## config.mk

```make
export PLATFORM = asap7
export DESIGN_NAME = run_sequencer
export DESIGN_NICKNAME = d
export VERILOG_FILES = /design/src/rtl/run_sequencer.sv
export SDC_FILE = /design/constraint.sdc
export NUM_CORES = 1
export LEC_CHECK = 0
export BUFFER_PORTS_ARGS = -buffer_cell BUFx2_ASAP7_75t_R
export CORE_AREA = 1.2 1.2 10.9 13
export CORNER = TC
export CTS_CLUSTER_SIZE = 24
export DETAILED_ROUTE_END_ITERATION = 8
export DIE_AREA = 0 0 12.1 14.2
export HOLD_SLACK_MARGIN = 8.0
export PLACE_DENSITY = 0.63
export SYNTH_ARGS = -nofsm -noshare
export SYNTH_HDL_FRONTEND = slang
export SYNTH_SLANG_ARGS = --single-unit
```

## constraint.sdc

```tcl
# times in ps, capacitances in fF
create_clock -name clk -period 370 [get_ports clk]
set_input_delay 74 -clock clk [delete_from_list [all_inputs] [get_ports clk]]
set_output_delay 74 -clock clk [all_outputs]
set_load 5 [all_outputs]
```

## src/rtl/run_sequencer.sv

```systemverilog
// Session sequencer for a small core: streams a program/data image into memory,
// releases the core until done or timeout, then streams a memory window back out.
module run_sequencer #(
  parameter logic [7:0] LOAD_BASE = 8'h00,
  parameter logic [7:0] DUMP_BASE = 8'h00,
  parameter int         DUMP_LEN  = 16,
  parameter int         TIMEOUT   = 4095
) (
  input  logic        clk,
  input  logic        reset,
  input  logic        start,
  input  logic [7:0]  load_len,
  input  logic        in_valid,
  input  logic [7:0]  in_data,
  output logic        in_ready,
  output logic        cpu_reset,
  input  logic        cpu_done,
  output logic        mem_wr_en,
  output logic [7:0]  mem_addr,
  output logic [7:0]  mem_wr_data,
  input  logic [7:0]  mem_rd_data,
  output logic        out_valid,
  output logic [7:0]  out_data,
  input  logic        out_ready,
  output logic        busy,
  output logic        timeout,
  output logic [15:0] cycles
);

  typedef enum logic [1:0] {
    S_IDLE,
    S_LOAD,
    S_RUN,
    S_DUMP
  } state_t;

  localparam logic [7:0]  DUMP_LAST   = 8'(DUMP_LEN - 1);
  localparam logic [15:0] TIMEOUT_VAL = 16'(TIMEOUT);

  state_t      state_reg, state_next;
  logic [7:0]  idx_reg, idx_next;
  logic [7:0]  load_len_reg, load_len_next;
  logic [15:0] cycles_reg, cycles_next;
  logic        timeout_reg, timeout_next;
  logic [15:0] cycles_inc;

  always_ff @(posedge clk) begin
    if (!reset) begin
      state_reg    <= S_IDLE;
      idx_reg      <= 8'd0;
      load_len_reg <= 8'd0;
      cycles_reg   <= 16'd0;
      timeout_reg  <= 1'b0;
    end else begin
      state_reg    <= state_next;
      idx_reg      <= idx_next;
      load_len_reg <= load_len_next;
      cycles_reg   <= cycles_next;
      timeout_reg  <= timeout_next;
    end
  end

  // Saturating count; the value after this RUN edge is what the timeout compares against.
  assign cycles_inc = (cycles_reg == 16'hFFFF) ? cycles_reg : cycles_reg + 16'd1;

  always_comb begin
    state_next    = state_reg;
    idx_next      = idx_reg;
    load_len_next = load_len_reg;
    cycles_next   = cycles_reg;
    timeout_next  = timeout_reg;
    busy          = 1'b0;
    in_ready      = 1'b0;
    cpu_reset     = 1'b1;
    mem_wr_en     = 1'b0;
    mem_addr      = 8'd0;
    mem_wr_data   = 8'd0;
    out_valid     = 1'b0;
    out_data      = 8'd0;

    case (state_reg)
      S_IDLE: begin
        if (start) begin
          load_len_next = load_len;
          idx_next      = 8'd0;
          cycles_next   = 16'd0;
          timeout_next  = 1'b0;
          state_next    = (load_len == 8'd0) ? S_RUN : S_LOAD;
        end
      end

      S_LOAD: begin
        busy        = 1'b1;
        in_ready    = 1'b1;
        mem_addr    = LOAD_BASE + idx_reg;
        mem_wr_data = in_data;
        if (in_valid) begin
          mem_wr_en = 1'b1;
          if (idx_reg == load_len_reg - 8'd1) begin
            idx_next   = 8'd0;
            state_next = S_RUN;
          end else begin
            idx_next = idx_reg + 8'd1;
          end
        end
      end

      S_RUN: begin
        busy        = 1'b1;
        cpu_reset   = 1'b0;
        cycles_next = cycles_inc;
        // Done takes priority over a timeout landing on the same edge.
        if (cpu_done) begin
          idx_next   = 8'd0;
          state_next = S_DUMP;
        end else if (cycles_inc == TIMEOUT_VAL) begin
          idx_next     = 8'd0;
          timeout_next = 1'b1;
          state_next   = S_DUMP;
        end
      end

      S_DUMP: begin
        busy      = 1'b1;
        mem_addr  = DUMP_BASE + idx_reg;
        out_valid = 1'b1;
        out_data  = mem_rd_data;
        if (out_ready) begin
          if (idx_reg == DUMP_LAST) begin
            idx_next   = 8'd0;
            state_next = S_IDLE;
          end else begin
            idx_next = idx_reg + 8'd1;
          end
        end
      end

      default: state_next = S_IDLE;
    endcase
  end

  assign timeout = timeout_reg;
  assign cycles  = cycles_reg;

endmodule
```

==> results of run 1 <==
cell usage after synthesis:
cell type,instances,share of area [%]
OR2x2,8,1.8
OA21x2,20,5.3
OR3x1,8,1.8
NAND2x1,21,4.8
XNOR2x2,12,5.0
AOI21x1,5,1.5
NOR2x1,18,4.1
AOI211x1,1,0.46
NOR3x1,7,2.9
BUFx3,3,0.69
AND2x2,30,6.9
OAI21x1,9,2.7
DFFHQNx1,35,27
BUFx2,18,3.4
XOR2x2,6,2.5
INVx2,1,0.15
OA211x2,17,5.2
NAND3x1,2,0.84
OA31x2,3,1.7
OR5x1,5,1.5
AND4x1,1,0.27
BUFx6f,3,1.1
OR4x1,5,1.3
AO32x1,6,1.8
AND3x1,23,5.3
INVx1,31,3.5
AOI221x1,1,0.53
AND5x1,4,1.2
OAI22x1,1,0.38
AO21x1,19,4.3
report_power, final:
group | internal, mW | switching [mW] | total [mW]
clock | 0.0410 | 0.0374 | 0.0784
sequential | 0.137 | 0.00966 | 0.146
combinational | 0.135 | 0.164 | 0.300
total | 0.313 | 0.211 | 0.524
worst max path at each step:
stage | from | to | cells after the start
after detailed placement | cycles[3] | idx_reg[5] | 8
after CTS | cycles[3] | idx_reg[5] | 8
after floorplan | cycles[5] | state_reg[1] | 10
after global placement | cycles[3] | idx_reg[2] | 8
final | state_reg[0] | out_data[0] | 4
after global routing | state_reg[0] | out_data[0] | 4
worst max-delay path, delay by kind of cell, from the launching register on:
kind | cells | cell delay [ps]
DFF | 1 | 56
buffers and inverters | 2 | 71
and+or+nand+nor | 2 | 86
final cells by class:
class	instances	area (um2)	area share [%]
multi-input cells	232	24.65	51.40
flip-flops and latches	35	10.21	21.28
repair buffers	107	8.325	17.36
well taps	86	2.508	5.228
inverters	32	1.414	2.948
clock buffers	8	0.8602	1.793
cell families (layout without fill, tap and decap cells):
| group | Yosys count | count (layout) |
|---|---|---|
| and+or+nand+nor | 132 | 132 |
| DFF | 35 | 35 |
| AOI/OAI and AO/OA | 82 | 82 |
| xor gates and xnor gates | 18 | 18 |
| buffers and inverters | 56 | 147 |
through the flow:
stage / utilization, % / setup slack [ps] / cell area (um2) / std cells / total power [mW]
4_1_cts: 42.97 / 9.066 / 47.95 / 500 / 0.5288
6_report: 42.98 / 20.99 / 47.97 / 500 / 0.5242
2_1_floorplan: - / 24.94 / 38.27 / 323 / 0.3988
5_1_grt: 42.98 / 10.14 / 47.97 / 500 / 0.5449
3_5_place_dp: 42.20 / 6.552 / 47.09 / 492 / 0.4524
3_3_place_gp: 42.20 / 10.46 / 47.09 / 492 / 0.4512
cell usage in the layout (no fill, tap or decap), types with 2 or more instances in the layout:
cell and n:
OR3x1 8, BUFx2 77, OA211x2 17, XOR2x2 6, INVx1 31, OR2x2 8, AOI21x1 5, OA31x2 3
AND5x1 4, BUFx3 31, NOR3x1 7, DFFHQNx1 35, OA21x2 20, OR4x1 5, AO32x1 6, AND3x1 23
NAND3x1 2, AND2x2 30, AO21x1 18, OR5x1 5, NAND2x1 21, OAI21x1 9, BUFx4 5, XNOR2x2 12
NOR2x1 18
layer usage:
layer	GRT usage (%)	vias up	share of wire (%)
M7	0	-	0
M6	0	0	0
M5	1.524	0	2.8
M4	1.991	26	8.6
M3	12.64	155	47
M2	14.41	1650	41
M1	-	1289	-
==> summary.md, run 1 <==
| Metric | Value |
|---|---|
| CP max-delay cell | `DFFHQNx1` |
| Slew headroom | `72.92%` |
| PortBufs | `75` |
| CTS Root Cell | `BUFx4` |
| Post-synth design cell area | `38.27 um2` |
| GPL Wtd Cong | `0.5690` |
| Status | `finished, final reports clean` |
| Vias in the first global route | `2945` |
| Maximum clock frequency | `2865 MHz` |
| DRC Markers | `0` |
| Die ar. | `171.8 um2` |
| Setup_tns | `0 ps` |
| Max_cap viols | `0` |
| Fraction of synthesized cell area in xor and xnor cells | `7.543%` |
| Die X | `12.10 um` |
| CTS tree | `done` |
| Startpoint Class | `flop` |
| Pre-Repair DR Iteration Count | `3` |
| Worst R2R Start | `cycles[3]` |
| Largest family of logic cells by synthesized area | `simple AND/OR/NAND/NOR gates` |
| RSZ-0062 raised after global routing | `false` |
| Dpl hpwl | `723.4 um` |
| Hold path cells | `2` |
| Gates resized, CTS repair | `0` |
| Pins over their slew limit | `0` |
| Post CTS Setup Buffer Count | `0` |
| # fillers | `608` |
| Clock tree sinks | `35` |
| NumNets Final | `443` |
| Part of the Yosys area used for sequential elements | `26.67%` |
| Fin. Hold Viols | `0` |
| Clk slew on worst S/H paths | `23 ps` |
| Aggregate global-route resource usage | `6.314%` |
| Pleak | `48.16 nW` |
| N_diodes | `0` |
| Drt total wl | `904 um` |
| CP max stage delay | `56 ps` |
| WP data required | `296 ps` |
| Core area | `111.6 um2` |
| Routed WL per cell | `1.808 um` |
| Tmin final | `349.0 ps` |
| Post-synthesis simple-gate area fraction | `32.80%` |
| Slew of the pin with the lowest slew margin | `86.65 ps` |
| Flops & latches, synth | `35` |
| Worst hold start | `load_len[4]` |
| CTS buffer count | `5` |
| Final ANT Viol Nets | `0` |
| CP Cell Sequence | `BUFx3, NOR2x1, AND2x2, BUFx2` |
| Synth warn | `1` |
| Starting DRC count in detailed routing | `50` |
| M3 WL | `429 um` |
| Global-route wire length before repair | `1426 um` |
| Mapped Nets | `353` |
| Cell Pwr Density | `10930 nW/um2` |
| WP data arrival | `275 ps` |
| Die Y | `14.20 um` |
| RR Endpoint | `idx_reg[4]` |
| Post-Syn Instances | `323` |
| Average size of a mapped cell | `0.1185 um2` |
| R2R Setup Slk | `22 ps` |
| Hold_buf cts | `0` |
| R2R depth | `8` |
| Max reg flops | `16` |
| # IOs | `76` |
| Fin crit share | `94.33%` |
| Compound-Gate Fraction of Synth Area | `24.04%` |
| WL M2 | `370 um` |
| Hold Crit Class | `in -> reg` |
| Starting Density | `34.30%` |
| Setup Skew | `4.182 ps` |
| Final-report setup violation count | `0` |
| Hold endpoint | `load_len_reg[4]` |
| Share of cells above drive strength 1 | `51.45%` |
| Unique masters post-synth | `30` |
| Via density | `6.240` |
| Worst Hold Slack | `49.83 ps` |
| Htree depth | `2` |
| Clock Latency Late Sink | `55 ps` |
| Critical path type | `reg -> out` |
| M4 wire len | `78 um` |
| CP max FO | `20` |
| DR vias | `3120` |
| Row cnt | `43` |
| Adder-Cell Fraction of Synth Area | `0%` |
| Largest net degree at the start of global routing | `21` |
| CTS max path bufs | `2` |
| Area grow syn2layout | `25.33%` |
| Peak VDD IR | `3.759 mV` |
| Crit. End Element | `output port` |
| Grt ovf | `0` |
No activity file was read; power rests on OpenSTA's default activity.
==> inputs of run 2 (changes only) <==
Settings changed: BUFFER_PORTS_ARGS -buffer_cell BUFx2_ASAP7_75t_R to not set, DONT_BUFFER_PORTS set to 1, PLACE_DENSITY 0.63 to 0.57.
==> run 2 against run 1 <==
Against the previous run: utilization shrank 4.5 points; via count shrank 7.3%; global-route usage is essentially flat; largest power group unchanged.
==> summary.md, run 2 (synthesis gave the netlist of run 1 again) <==
| Metric | Value |
|---|---|
| Starting DRC count in detailed routing | `49 (-2.0%)` |
| Slew headroom | `58.87% (-14 points)` |
| Critical Path Start | `cycles[3]` |
| Final-report setup violation count | `0 (unchanged)` |
| Crit. End Element | `flop` |
| N_diodes | `0 (unchanged)` |
| DR vias | `2891 (-7.3%)` |
| Htree depth | `2 (unchanged)` |
| Pleak | `41.50 nW (-14%)` |
| Starting Density | `34.30% (unchanged)` |
| Fin crit share | `95.65% (+1.3 points)` |
| Status | `finished, final reports clean` |
| Max_cap viols | `0 (unchanged)` |
| R2R depth | `8 (unchanged)` |
| GPL Wtd Cong | `0.5465 (-4.0%)` |
| Pins over their slew limit | `0 (unchanged)` |
| Die Y | `14.20 um (unchanged)` |
| DRC Markers | `0 (unchanged)` |
| WP data required | `415 ps (+119 ps)` |
| Critical Path Most Common Cell | `AND5x1` |
| Worst R2R Start | `cycles[3]` |
| CP bufs+invs | `1 (-1)` |
| Placement Setup Slack | `-1.100 ps (-7.652 ps)` |
| Hold path cells | `1 (-1)` |
| CP Cell Sequence | `OR4x1, BUFx3, OA31x2, AOI21x1, AND5x1, AO21x2, AND5x1, OA21x2` |
| Fin worst setup slack | `16.09 ps (-4.895 ps)` |
| CP max stage delay | `68 ps (+12 ps)` |
| Critical path's top delay family | `simple AND/OR/NAND/NOR gates` |
| Aggregate global-route resource usage | `6.288% (-0.026 points)` |
| RR Endpoint | `idx_reg[3]` |
| Routed WL per cell | `2.044 um (+13%)` |
| Worst hold start | `reset` |
| Peak VDD IR | `3.398 mV (-9.6%)` |
| Die ar. | `171.8 um2 (unchanged)` |
| CTS buffer count | `5 (unchanged)` |
| Pre-Repair DR Iteration Count | `4 (+1)` |
| NumNets Final | `374 (-16%)` |
| CTS max path bufs | `2 (unchanged)` |
| Setup Skew | `3.060 ps (-1.122 ps)` |
| Via density | `6.708 (+7.5%)` |
| Dpl hpwl | `701.3 um (-3.1%)` |
| M4 wire len | `91 um (+17%)` |
| Placed cells | `423 (-14%)` |
| Hold endpoint | `cycles[8]` |
| Clock tree sinks | `35 (unchanged)` |
| Startpoint Class | `flop` |
| Clk slew on worst S/H paths | `22 ps (about the same)` |
| CTS tree | `done` |
| CP max FO | `11 (-45%)` |
| Critical path type | `reg -> reg` |
| Hold_buf cts | `0 (unchanged)` |
| Post CTS Setup Buffer Count | `0 (unchanged)` |
| PortBufs | `0 (-100%)` |
| Maximum clock frequency | `2826 MHz (-1.4%)` |
| Clock Latency Late Sink | `55 ps (about the same)` |
| M3 WL | `432 um (+0.70%)` |
| Grt ovf | `0 (unchanged)` |
| CTS Root Cell | `BUFx4` |
| R2R Setup Slk | `16 ps (-6 ps)` |
| Final ANT Viol Nets | `0 (unchanged)` |
| Slew of the pin with the lowest slew margin | `131.6 ps (+44.98 ps)` |
| PnR Total Power | `0.4971 mW (-5.2%)` |
| Final Instance Count excl. Fillers | `431 (-14%)` |
| Highest routed metal layer | `M5` |
| Hold Crit Class | `in -> reg` |
| Max reg flops | `16 (unchanged)` |
| Most frequent cells in the layout | `BUFx3 (38), DFFHQNx1 (35), INVx1 (31)` |
| Commonest non-fill, non-tap cell in the layout | `BUFx3` |
| # IOs | `76 (unchanged)` |
| Tmin final | `353.9 ps (+4.895 ps)` |
| Fin. Hold Viols | `0 (unchanged)` |
| Largest net degree at the start of global routing | `36 (+71%)` |
| WP data arrival | `399 ps (+124 ps)` |
| RSZ-0062 raised after global routing | `false` |
| Vias in the first global route | `2736 (-7.1%)` |
| Global-route wire length before repair | `1374 um (-3.6%)` |
| Die X | `12.10 um (unchanged)` |
| Cell Pwr Density | `11580 nW/um2 (+6.0%)` |
| Area grow syn2layout | `12.15%` |
| Drt total wl | `881 um (-2.5%)` |
| Row cnt | `43 (unchanged)` |
| WL M2 | `304 um (-18%)` |
| Layout Utilization | `38.46% (-4.5 points)` |
| Share of cells above drive strength 1 | `41.74% (-9.7 points)` |
| CP max-delay cell | `OR4x1` |
| Core area | `111.6 um2 (unchanged)` |
==> run 2: how the worst max path moves through the flow <==
stage | cells past startpoint | to | slack (ps)
floorplan | 10 | state_reg[1] | 25
global placement | 8 | idx_reg[3] | 4
detailed placement | 8 | idx_reg[3] | -1
CTS | 8 | idx_reg[3] | 17
global route | 8 | idx_reg[3] | 7
finish | 8 | idx_reg[3] | 16
==> run 2: layout make-up <==
type | instances | area [um2]
fill | 560 | 68.67
clock buffer | 8 | 0.8165
multi-input combinational | 232 | 24.65
tap | 86 | 2.508
sequential | 35 | 10.21
timing repair buffer | 38 | 3.324
inverter | 32 | 1.414
==> run 2: where the power goes <==
part | total [mW] | switching, mW | internal, mW
logic | 0.276 | 0.158 | 0.118
registers | 0.146 | 0.00953 | 0.137
clock network | 0.0751 | 0.0382 | 0.0369
total | 0.497 | 0.205 | 0.292
==> run 2: metal layers <==
metal | track usage [%] | vias to the layer above
M4 | 2.906 | 41
M7 | 0 | -
M6 | 0 | 0
M3 | 13.16 | 176
M1 | - | 1151
M5 | 2.757 | 0
M2 | 11.81 | 1523
==> run 2: through the flow <==
step,hold slack [ps],TNS [ps],cell area (um2)
finish,17.54,0,42.92
global route,15.67,0,42.92
CTS,17.86,0,42.92
detailed placement,81.31,-1.100,42.09
global placement,80.10,0,42.09
floorplan,73.86,0,38.27
==> run 2: what timing repair did <==
| item | CTS | global route |
|---|---|---|
| endpoints found under the hold margin | 0 | 0 |
| endpoints found under the setup margin | 1 | 0 |
| resized for setup | 1 | 0 |
==> inputs of run 3 (changes only) <==
Settings changed: RECOVER_POWER set to 25.
==> run 3 against run 2 <==
Against the previous run: utilization shrank 0.18 points; clock skew is essentially flat; count of clock-buffer cells in the layout did not move; register-to-register slack worse by 2 ps; worst setup slack got worse by 2.4 ps; clock power about the same; total power is essentially flat; sequential share of layout area up 0.11 points; critical path type unchanged; largest cell class unchanged.
==> summary.md, run 3 (synthesis gave the netlist of run 1 again) <==
| Metric | Value |
|---|---|
| Status | `finished, final reports clean` |
| DRC Markers | `0 (unchanged)` |
| Clock Latency Late Sink | `55 ps (about the same)` |
| Grt ovf | `0 (unchanged)` |
| R2R depth | `8 (unchanged)` |
| Commonest non-fill, non-tap cell in the layout | `DFFHQNx1` |
| Sequential fraction of design power | `29.4% (about the same)` |
| Switching share of power | `41.37% (+0.044 points)` |
| Placed cells | `423 (unchanged)` |
| Hold_buf cts | `0 (unchanged)` |
| Pre-Repair DR Iteration Count | `4 (unchanged)` |
| Clk slew on worst S/H paths | `22 ps (about the same)` |
| WL M2 | `299 um (-1.6%)` |
| Critical path type | `reg -> reg` |
| Critical Path Start | `cycles[3]` |
| Slew headroom | `58.85% (about the same)` |
| Worst R2R Start | `cycles[3]` |
| NetSw | `0.2056 mW (about the same)` |
| Crit. End Element | `flop` |
| # fillers | `569 (+1.6%)` |
| WP data required | `415 ps (about the same)` |
| CTS buffer count | `5 (unchanged)` |
| Post CTS Setup Buffer Count | `0 (unchanged)` |
| Fin crit share | `96.30% (+0.65 points)` |
| Routed WL per cell | `2.044 um (unchanged)` |
| Maximum clock frequency | `2807 MHz (-0.67%)` |
| Combinational share of power | `55.5% (about the same)` |
| GPL Wtd Cong | `0.5465 (unchanged)` |
| RR Endpoint | `idx_reg[3]` |
| Worst hold start | `reset` |
| DR vias | `2887 (-0.14%)` |
| Share of cells above drive strength 1 | `41.74% (unchanged)` |
| Setup Skew | `3.081 ps (+0.02080 ps)` |
| Area grow syn2layout | `11.62%` |
| CTS tree | `done` |
| Htree depth | `2 (unchanged)` |
| RSZ-0062 raised after global routing | `false` |
| Startpoint Class | `flop` |
| Via density | `6.698 (-0.14%)` |
| Setup_tns | `0 ps (unchanged)` |
| Layout Utilization | `38.28% (-0.18 points)` |
| Global-route wire length before repair | `1374 um (unchanged)` |
| CTS Root Cell | `BUFx4` |
| # IOs | `76 (unchanged)` |
| Tmin final | `356.3 ps (+2.391 ps)` |
| Storage cell area | `10.21 um2 (unchanged)` |
| Final ANT Viol Nets | `0 (unchanged)` |
| Hold endpoint | `cycles[8]` |
| Starting Density | `34.30% (unchanged)` |
| Row cnt | `43 (unchanged)` |
| Dpl hpwl | `701.3 um (unchanged)` |
| Drt total wl | `881 um (unchanged)` |
| Core area | `111.6 um2 (unchanged)` |
| Slew of the pin with the lowest slew margin | `131.7 ps (+0.05386 ps)` |
| Most frequent cells in the layout | `DFFHQNx1 (35), INVx1 (31), AND2x2 (30)` |
| Die ar. | `171.8 um2 (unchanged)` |
| Starting DRC count in detailed routing | `45 (-8.2%)` |
| Max_cap viols | `0 (unchanged)` |
| Hold path cells | `1 (unchanged)` |
| Pleak | `40.55 nW (-2.3%)` |
| Aggregate global-route resource usage | `6.288% (unchanged)` |
| Hold Crit Class | `in -> reg` |
| Max reg flops | `16 (unchanged)` |
| Die X | `12.10 um (unchanged)` |
| R2R Setup Slk | `14 ps (-2 ps)` |
| Die Y | `14.20 um (unchanged)` |
| Gates resized, CTS repair | `1 (unchanged)` |
| M4 wire len | `93 um (+2.2%)` |
| Fin. Hold Viols | `0 (unchanged)` |
| M3 WL | `435 um (+0.69%)` |
| Cell Pwr Density | `11630 nW/um2 (+0.42%)` |
| WP data arrival | `401 ps (+2 ps)` |
| Final Instance Count excl. Fillers | `431 (unchanged)` |
| Clock tree sinks | `35 (unchanged)` |
| NumNets Final | `374 (unchanged)` |
| P_int | `0.2912 mW (-0.13%)` |
| CP max FO | `11 (unchanged)` |
| Proportion of power drawn by the clock network | `15.1% (about the same)` |
| Peak VDD IR | `3.360 mV (-1.1%)` |
| Vias in the first global route | `2736 (unchanged)` |
| Multi-input logic area | `24.65 um2 (unchanged)` |
| N_diodes | `0 (unchanged)` |
| CTS max path bufs | `2 (unchanged)` |
| Largest net degree at the start of global routing | `36 (unchanged)` |
| Pins over their slew limit | `0 (unchanged)` |
| Final-report setup violation count | `0 (unchanged)` |
| PortBufs | `0 (unchanged)` |
## run 3: changes by cell type in the layout (fill, tap and decap cells not counted)
cell,before,now
BUFx2,1,15
BUFx3,38,24
## run 3: layer usage
metal  share of wire (%)  vias up  track usage, %
M7                     0        -               0
M6                     0        0               0
M5                   5.9        0           2.757
M4                    11       41           2.906
M3                    49      178           13.16
M2                    34     1517           11.81
M1                     -     1151               -
## run 3: per-stage QoR
stage | setup WS, ps | hold slack [ps] | area [um2] | power [mW]
final | 13.70 | 17.50 | 42.72 | 0.4968
after global routing | 4.337 | 15.67 | 42.72 | 0.5161
after CTS | 16.58 | 17.86 | 42.92 | 0.4992
after detailed placement | -1.100 | 81.31 | 42.09 | 0.4275
after global placement | 4.389 | 80.10 | 42.09 | 0.4262
after floorplan | 24.94 | 73.86 | 38.27 | 0.3988
## run 3: layout make-up
cell class | count | share of cell area [%]
Timing Repair Buffer | 38 | 7.304
Clock buffer | 8 | 1.911
Inverter | 32 | 3.311
Tap cell | 86 | 5.870
Multi-Input combinational cell | 232 | 57.71
Sequential cell | 35 | 23.89
## run 3: worst max path at each step
stage	to	slack (ps)	cells after the start
floorplan	state_reg[1]	25	10
CTS	idx_reg[3]	17	8
finish	idx_reg[3]	14	8
global route	idx_reg[3]	4	8
detailed placement	idx_reg[3]	-1	8
global placement	idx_reg[3]	4	8
## run 3: power by group through the flow
stage | registers [mW] | logic, mW | clock network [mW]
floorplan | 0.154 | 0.245 | 0
global placement | 0.151 | 0.275 | 0
detailed placement | 0.151 | 0.276 | 0
CTS | 0.146 | 0.277 | 0.0758
global route | 0.147 | 0.289 | 0.0793
finish | 0.146 | 0.276 | 0.0751
## run 3: critical path, stage by stage (launching register included)
cell and delay, ps:
DFFHQNx1 55, OR4x1 67, BUFx2 37, OA31x2 26, AOI21x1 12, AND5x1 39
AO21x2 40, AND5x1 45, OA21x2 23
